`src/rtl/data_mem_lsu.sv`:
```
// Byte-lane RV32 data memory with a request/response handshake, optional wait states
// and fault reporting for misaligned, out-of-range and illegal-size accesses.
module data_mem_lsu #(
   parameter int unsigned DEPTH_WORDS = 64,
   parameter int unsigned ADDR_W      = 32,
   parameter int unsigned WAIT_CYCLES = 0
) (
   input  logic              clk,
   input  logic              rst,
   input  logic              req_valid,
   output logic              req_ready,
   input  logic              req_we,
   input  logic [1:0]        req_size,
   input  logic              req_unsigned,
   input  logic [ADDR_W-1:0] req_addr,
   input  logic [31:0]       req_wdata,
   output logic              resp_valid,
   output logic [31:0]       resp_rdata,
   output logic              resp_err
);

   localparam int unsigned IdxW     = $clog2(DEPTH_WORDS);
   localparam logic [63:0] MemBytes = 64'(DEPTH_WORDS) * 64'd4;

   typedef enum logic [1:0] {StIdle, StWait, StResp} state_e;

   state_e          state_q, state_d;
   logic [3:0]      cnt_q, cnt_d;
   logic            resp_valid_q;
   logic [31:0]     resp_rdata_q;
   logic            resp_err_q;

   logic            lat_we, lat_err, lat_uns;
   logic [1:0]      lat_size, lat_off;
   logic [IdxW-1:0] lat_idx;

   logic            accept, acc_err, wr_en;
   logic [3:0]      wr_be;
   logic [31:0]     wr_data;
   logic [IdxW-1:0] req_idx;

   logic [IdxW-1:0] rd_idx;
   logic [1:0]      rd_off, rd_size;
   logic            rd_uns, rd_err, rd_silent;
   logic [31:0]     rd_word, byte_sh, load_data;
   logic [15:0]     rd_half;

   assign req_ready  = (state_q == StIdle);
   assign resp_valid = resp_valid_q;
   assign resp_rdata = resp_rdata_q;
   assign resp_err   = resp_err_q;

   assign accept  = req_valid && (state_q == StIdle);
   assign req_idx = req_addr[IdxW+1:2];
   assign wr_en   = accept && req_we && !acc_err && !rst;

   always_comb begin
      acc_err = 1'b0;
      unique case (req_size)
         2'b00:   acc_err = 1'b0;
         2'b01:   acc_err = req_addr[0];
         2'b10:   acc_err = |req_addr[1:0];
         default: acc_err = 1'b1;
      endcase
      if (64'(req_addr) >= MemBytes) acc_err = 1'b1;
   end

   // Store data is replicated across lanes so each lane just takes its own byte.
   always_comb begin
      wr_be   = 4'b0000;
      wr_data = req_wdata;
      unique case (req_size)
         2'b00: begin
            wr_be   = 4'b0001 << req_addr[1:0];
            wr_data = {4{req_wdata[7:0]}};
         end
         2'b01: begin
            wr_be   = req_addr[1] ? 4'b1100 : 4'b0011;
            wr_data = {2{req_wdata[15:0]}};
         end
         2'b10:   wr_be = 4'b1111;
         default: wr_be = 4'b0000;
      endcase
   end

   for (genvar l = 0; l < 4; l++) begin : g_lane
      logic [7:0] mem [DEPTH_WORDS];

      always_ff @(posedge clk) begin
         if (wr_en && wr_be[l]) begin
            mem[req_idx] <= wr_data[8*l +: 8];
         end
      end

      assign rd_word[8*l +: 8] = mem[rd_idx];
   end

   always_ff @(posedge clk) begin
      if (accept) begin
         lat_we   <= req_we;
         lat_err  <= acc_err;
         lat_uns  <= req_unsigned;
         lat_size <= req_size;
         lat_off  <= req_addr[1:0];
         lat_idx  <= req_idx;
      end
   end

   // With no wait states the read happens on the accept edge, straight from the request.
   always_comb begin
      if (state_q == StIdle) begin
         rd_idx  = req_idx;
         rd_off  = req_addr[1:0];
         rd_size = req_size;
         rd_uns  = req_unsigned;
         rd_err  = acc_err;
         rd_silent = req_we || acc_err;
      end else begin
         rd_idx  = lat_idx;
         rd_off  = lat_off;
         rd_size = lat_size;
         rd_uns  = lat_uns;
         rd_err  = lat_err;
         rd_silent = lat_we || lat_err;
      end
   end

   always_comb begin
      byte_sh = rd_word >> {rd_off, 3'b000};
      rd_half = rd_off[1] ? rd_word[31:16] : rd_word[15:0];
      unique case (rd_size)
         2'b00:   load_data = {{24{~rd_uns & byte_sh[7]}}, byte_sh[7:0]};
         2'b01:   load_data = {{16{~rd_uns & rd_half[15]}}, rd_half};
         default: load_data = rd_word;
      endcase
      if (rd_silent) load_data = 32'h0;
   end

   always_comb begin
      state_d = state_q;
      cnt_d   = cnt_q;
      unique case (state_q)
         StIdle: begin
            if (req_valid) begin
               if (WAIT_CYCLES == 0) begin
                  state_d = StResp;
               end else begin
                  cnt_d   = 4'(WAIT_CYCLES - 1);
                  state_d = StWait;
               end
            end
         end
         StWait: begin
            if (cnt_q == 4'd0) state_d = StResp;
            else cnt_d = cnt_q - 4'd1;
         end
         StResp:  state_d = StIdle;
         default: state_d = StIdle;
      endcase
   end

   always_ff @(posedge clk) begin
      if (rst) begin
         state_q      <= StIdle;
         cnt_q        <= 4'd0;
         resp_valid_q <= 1'b0;
         resp_rdata_q <= 32'h0;
         resp_err_q   <= 1'b0;
      end else begin
         state_q      <= state_d;
         cnt_q        <= cnt_d;
         resp_valid_q <= (state_d == StResp);
         if (state_d == StResp && state_q != StResp) begin
            resp_rdata_q <= load_data;
            resp_err_q   <= rd_err;
         end
      end
   end

endmodule

```
`config.mk`:
```
export PLATFORM = ihp-sg13g2
export DESIGN_NAME = data_mem_lsu
export DESIGN_NICKNAME = d
export VERILOG_FILES = /design/src/rtl/data_mem_lsu.sv
export SDC_FILE = /design/constraint.sdc
export NUM_CORES = 2
export LEC_CHECK = 0
export ABC_AREA = 1
export BUFFER_PORTS_ARGS = -buffer_cell sg13g2_buf_1
export CAP_MARGIN = 25
export CORE_MARGIN = 18
export CORE_UTILIZATION = 45
export CTS_BUF_LIST = sg13g2_buf_8
export CTS_CLUSTER_SIZE = 7
export DETAILED_ROUTE_END_ITERATION = 12
export PLACE_DENSITY = 0.68
export SLEW_MARGIN = 10
export SYNTH_ARGS = -nofsm -noshare
export SYNTH_HDL_FRONTEND = slang
export SYNTH_SLANG_ARGS = --single-unit
export TNS_END_PERCENT = 20
```
`constraint.sdc`:
```
create_clock -name clk -period 2.65 [get_ports clk]
set_input_delay 0.3975 -clock clk [delete_from_list [all_inputs] [get_ports clk]]
set_output_delay 0.3975 -clock clk [all_outputs]
set_load 0.03 [all_outputs]
```
== Word level (Yosys, flattened, before mapping) ==
Memory sizes are Yosys's and may differ from the RTL's.
Index checks and enable logic that the tools add are counted.
Word-level totals
  memory bits (writable): 2048
  memories kept: 4
  register bits: 53
  input port bits: 71
Operators by class
  add/subtract/negate cells: 1
  shift operators: 2
  $lt $le $gt $ge: 1
  bitwise operators: 4
  equal/unequal tests: 6
  mux-type cells: 25
  reductions and logical operators: 19
Memory list
  g_lane[0].mem: words 64, width 8, rd ports 1, clocked after memory_dff 0, wr ports 1, RTL line 87  | logic [7:0] mem [DEPTH_WORDS];
  g_lane[1].mem: words 64, width 8, rd ports 1, clocked after memory_dff 0, wr ports 1, RTL line 87
  g_lane[2].mem: words 64, width 8, rd ports 1, clocked after memory_dff 0, wr ports 1, RTL line 87
  g_lane[3].mem: words 64, width 8, rd ports 1, clocked after memory_dff 0, wr ports 1, RTL line 87
Operators with widths (count)
  32-bit one-hot mux with 2 select lines: 2
  32-bit by 9-bit >= comparator with 1-bit output (second input constant): 1
  32-bit two-way mux: 1
  32-bit by 5-bit >> shifter with 8-bit output: 1
  16-bit two-way mux: 1
  1-bit two-way mux: 12
  4-bit one-hot mux with 3 select lines: 1
  1-bit logical AND: 9
  2-bit two-way mux: 4
  2-bit by 1-bit equality test with 1-bit output (second input constant): 3
  2-bit zero test: 3
  6-bit two-way mux: 1
  2-bit equality test (second input constant): 2
  4-bit zero test: 1
  4-bit two-way mux: 1
  2-bit one-hot mux with 2 select lines: 1
  1-bit by 2-bit << shifter with 4-bit output (first input constant): 1
  4-bit by 1-bit subtractor with 4-bit output (second input constant): 1
  1-bit one-hot mux with 3 select lines: 1
  1-bit bitwise AND: 2
  1-bit zero test: 2
  1-bit logical OR: 2
  2-bit inequality test (second input constant): 1
  1-bit NOT: 2
  other kinds (2): 2

== Logic depth before layout (Yosys ltp) ==
  depth after elaboration: 9
  gate-level depth with buffers: 24
  depth with buffers taken out: 19

== Least setup slack after synthesis ==
No wires, ideal clock.
  path kind: input to register
  from: in req_addr[3]
  to: reg resp_rdata_q[6], in the netlist resp_rdata[6]
  stages on the path: 21
  setup time: 0.126 ns
  arrival time: 1.902 ns
  path buffers: 9
  setup slack: 0.622 ns
  cell sequence: buf_8 inv_2 nand2_2 nand2_2 buf_16 buf_16 buf_16 buf_16 buf_8 buf_16 buf_16 buf_8 nor3_1 nor3_1 o21ai_1 nand3_1 a21oi_2 a21oi_1 o21ai_1 nand2_2 a21oi_2
On the way
  cells in the longest elaborated chain, start to end: 5
  elaborated cells between the ends (all ways): 13
  classes of those cells: order compare (1); shift (1); mux (6); reduce/logical (1); memory (4)
RTL lines
  from (decl): RTL line 15  | input logic [ADDR_W-1:0] req_addr,
  6-bit two-way mux or 32-bit by 9-bit >= comparator with 1-bit output (tied branches): RTL line 111, 65
  memory read 64 x 8 bit or 1-bit two-way mux (tied branches)
  32-bit by 5-bit >> shifter with 8-bit output, or another cell as far along: RTL line 129  | byte_sh = rd_word >> {rd_off, 3'b000};
  32-bit one-hot mux with 2 select lines or 1-bit two-way mux (tied branches): RTL line 131, 111
  32-bit two-way mux *: RTL line 136  | if (rd_silent) load_data = 32'h0;
  to (signal assigned): RTL line 174  | resp_rdata_q <= load_data;
  to (decl): RTL line 30  | logic [31:0] resp_rdata_q;
Every way passes the cells marked *; elsewhere a longest branch is shown, timed or not.
A chain may end at the register's enable or synchronous reset.

== Worst setup path after layout ==
  from: reg state_q[0]
  to: reg resp_rdata_q[1], in the netlist resp_rdata[1]
On the way
  cells in the longest elaborated chain, start to end: 6
  elaborated cells between the ends (all ways): 22
  classes of those cells: eq/ne (4); shift (1); mux (10); reduce/logical (3); memory (4)
RTL lines
  from (decl): RTL line 27  | state_e state_q, state_d;
  from (signal assigned): RTL line 164  | state_q <= StIdle;
  from (signal assigned): RTL line 170  | state_q <= state_d;
  2-bit zero test: RTL line 111, 142
  6-bit two-way mux: RTL line 111  | if (state_q == StIdle) begin
  memory read 64 x 8 bit
  32-bit by 5-bit >> shifter with 8-bit output or 16-bit two-way mux (tied branches): RTL line 129, 130
  32-bit one-hot mux with 2 select lines: RTL line 131  | unique case (rd_size)
  32-bit two-way mux: RTL line 136
Parallel ways exist; a longest one is shown, timed or not.

==> impl_metrics.ini <==
[outcome]
status = finished with violations
violations = fanout limit, setup timing

[pwr]
power_leakage_nw = 14600
peakVddDrop_v = 0.0150
power_density_nw_per_um2 = 303

[sta]
drv_fanout = 1
hold_viol_final = 0
max_clock_freq_ghz = 0.363
relSlewSlack_pct = 75.0
finClkSkew_ns = 0.0292
fin_ws_ns = -0.103
period_needed_ns = 2.75
timing.final.crit_share_pct = 104
final_max_slew_viol_count = 0
whs_ns = 0.201
finalSetupViolations = 24
worst_pin_slew_ns = 0.626
rsz0062_at_grt = yes

[clocking]
htreeDepth = 6
clk_pin_slew_ns = 0.04
cts.path.max_buffers = 4
clk_latency_ns = 0.56
clock-sinks = 2100
cts_tree = built
cts_root_buf = buf_8
numCtsBuffers = 381

[yosys]
synth_flop_cell = dfrbpq_1
yosys-top-cells-area = dfrbpq_1 (51%), o21ai_1 (12%), nand2_1 (9.8%)
ys_types = 35
yosysTopAreaCell = dfrbpq_1
netlist_instances = 12200
ys_ff_latch = 2100
ys_seq_area_share_pct = 51.1
synth-warning-count = 1
synth_area_um2 = 201000
synth_top_area_share_pct = 51.1
syn_avg_cell_area_um2 = 16.4

[routing]
postRouteAntennaNets = 0
avgRoutedWirePerCell_um = 29.7
dr.pass1.iters = 5
wirelength_um = 476000
avgViaCountPerCell = 5.89
drc_errors = 0
vias = 94300
drtIter0Drc = 6471

[grt]
grt_usage_pct = 11.9
grt_start_max_net_pins = 17
grt_overflow = 0
grt_pass1_wl_um = 690000
grt_pass1_vias = 91500
antenna_found_initial = 11

[setup_path]
endpoint = resp_rdata[1]
crit_path_end_kind = register
cp_cell_sequence = nor2_2 > buf_8 > buf_16 > o21ai_1 > buf_2 > buf_2 > buf_8 > buf_16 > buf_8 > buf_8 > nand3_1 > nand3_1 > a21oi_2 > nand2b_1 > o21ai_1 > o21ai_1 > buf_4 > nand2_1 > a21oi_1 > nor2b_1 > o21ai_1 > a21oi_1
crit_start = state_q[0]
reg2reg_from = state_q[0]
critPathBufInv = 9
cp.required_ns = 3.07
start_kind = register
path_class = register to register
slowest_stage = o21ai_1
r2r_slack_ns = -0.10
reg2reg_depth = 22
max_stage_delay_ns = 0.50
worstPathArrival_ns = 3.18
path_max_fanout = 8
r2r_end = resp_rdata[1]
worst-path-stages = 22
critPathTopFamily = compound AO/OA/AOI/OAI gates

[floorplanning]
die_w_um = 705
ios = 106
rows = 176
fp.dieH_um = 705
start_util_pct = 45.3
core_um2 = 445000
nWellTaps = 0
die-area_um2 = 497000

[hold_path]
hold_path_class = input pin to register

[run]
drv_cap = 0

[placement]
pre_cts_ws_ns = -0.685
routabilityCongestion = 0.513
dpl_cell_area_um2 = 218000
hpwl_um = 378000
port_buffers = 105

[layout]
multi_input_area_um2 = 70400
final-seq-area_um2 = 103000
syn2layout_area_growth_pct = 13.5
fin_nets = 16100
finish.instance_area_um2 = 228000
n_fill_cell = 25400
drive_gt1_share_pct = 9.86
==> synth_stat cells (2+ instances only) <==
| cell type | n |
|---|---|
| a22oi_1 | 29 |
| and2_1 | 12 |
| nand2b_1 | 502 |
| a21oi_2 | 33 |
| inv_1 | 605 |
| nor2_1 | 151 |
| o21ai_1 | 2708 |
| nand2_1 | 2721 |
| and3_1 | 2 |
| nand2_2 | 42 |
| inv_2 | 9 |
| nor2_2 | 2 |
| buf_2 | 58 |
| buf_4 | 384 |
| a221oi_1 | 44 |
| nand3_1 | 1059 |
| buf_16 | 132 |
| a21o_1 | 40 |
| nor3_1 | 39 |
| buf_1 | 266 |
| nor4_1 | 7 |
| a21oi_1 | 777 |
| dfrbpq_1 | 2100 |
| nand2b_2 | 2 |
| nand3b_1 | 28 |
| nor2b_1 | 20 |
| nor3_2 | 4 |
| buf_8 | 450 |
==> worst register-to-register path, stage delays in order (launching register included) <==
cell and delay [ns]:
dfrbpq_2 0.19, nor2_2 0.07, buf_8 0.10, buf_16 0.09
o21ai_1 0.06, buf_2 0.11, buf_2 0.10, buf_8 0.09
buf_16 0.09, buf_8 0.09, buf_8 0.09, nand3_1 0.06
nand3_1 0.11, a21oi_2 0.13, nand2b_1 0.10, o21ai_1 0.12
o21ai_1 0.50, buf_4 0.25, nand2_1 0.05, a21oi_1 0.07
nor2b_1 0.05, o21ai_1 0.04, a21oi_1 0.08
==> cell usage in the layout, fill, tap and decap left out, types with 2 or more instances in the layout <==
master         Yosys  final
and2_1            12     12
a221oi_1          44     44
dfrbpq_1        2100   2098
a21o_1            40     40
buf_4            384    368
tiehi              1   2100
buf_8            450    639
a21oi_1          777    771
dfrbpq_2           0      2
nor2_2             2      5
nor3_1            39     37
o21ai_1         2708   2708
nand3b_1          28     28
a21oi_2           33     39
nor2_1           151    148
a22oi_1           29     29
and3_1             2      2
buf_2             58    435
nor3_2             4      6
buf_16           132     24
nand2b_1         502    502
buf_1            266   1504
nand2_2           42     48
inv_1            605    605
nor4_1             7      7
nand2_1         2721   2715
antennanp          0      2
nor2b_1           20     20
inv_2              9      9
nand3_1         1059   1059
dlygate4sd3_1      0      5
nand2b_2           2      2
==> state kept, by name (all words and copies together), names as in the netlist <==
name,cells
lat_uns,1
lat_err,1
cnt_q,4
g_lane.mem,2048
lat_off,2
lat_idx,6
resp_err,1
lat_we,1
resp_rdata,32
lat_size,2
state_q,2
==> stage by stage <==
| stage | total power [mW] | setup TNS [ns] | std cells | utilization, % |
|---|---|---|---|---|
| 2_1_floorplan | 47.7 | 0 | 14300 | - |
| 3_3_place_gp | 49.4 | -13.16 | 15600 | 48.9 |
| 3_5_place_dp | 49.4 | -18.11 | 15600 | 48.9 |
| 4_1_cts | 68.9 | -0.0941 | 16000 | 51.3 |
| 5_1_grt | 70.8 | -6.11 | 16000 | 51.4 |
| 6_report | 69.2 | -0.948 | 16000 | 51.4 |
==> report_power, final <==
group          switching [mW]  internal [mW]  total [mW]
clock network            8.73           11.1        19.9
registers             0.00957           42.9        42.9
logic                    4.17           2.21        6.38
==> repair_timing <==
action | CTS | global route
gates cloned | 0 | 0
endpoints found under the setup margin | 32 | 33
pin swaps | 43 | 15
gates resized for setup | 105 | 23
hold endpoints to repair | 4 | 2
setup buffers | 52 | 4
hold buffers | 4 | 1
==> layer usage <==
| layer | track usage, % | wire, um |
|---|---|---|
| Metal2 | 27.4 | 226000 |
| Metal4 | 0.540 | 27500 |
| Metal5 | 0.0501 | 1400 |
| Metal3 | 20.3 | 221000 |
==> worst min path at each step <==
stage,start,endpoint,depth (start not counted)
6_report,req_addr[20],lat_err,5
3_3_place_gp,g_lane[1].mem[51][2],g_lane[1].mem[51][2],2
4_1_cts,req_valid,lat_err,5
2_1_floorplan,g_lane[0].mem[0][5],g_lane[0].mem[0][5],2
3_5_place_dp,g_lane[3].mem[24][0],g_lane[3].mem[24][0],2
5_1_grt,req_addr[1],lat_off[1],3
==> kinds of logic after synthesis <==
group	after synthesis	share of synthesized area [%]
and+or+nand+nor	4595	18.3
other	1	0.00361
muxes	1	0.00902
DFF	2100	51.1
buffers and inverters	1905	13.9
AOI/OAI and AO/OA	3631	16.7
==> area by class of cell <==
class	instances	share of cell area, %
Sequential cell	2100	45.1
Multi-Input combinational cell	8227	30.8
Inverter	615	1.48
Tie cell	2100	6.67
Clock buffer	401	4.14
Antenna cell	2	0.00477
Timing Repair Buffer	2574	11.8
Power figures use the tool's default switching activity.
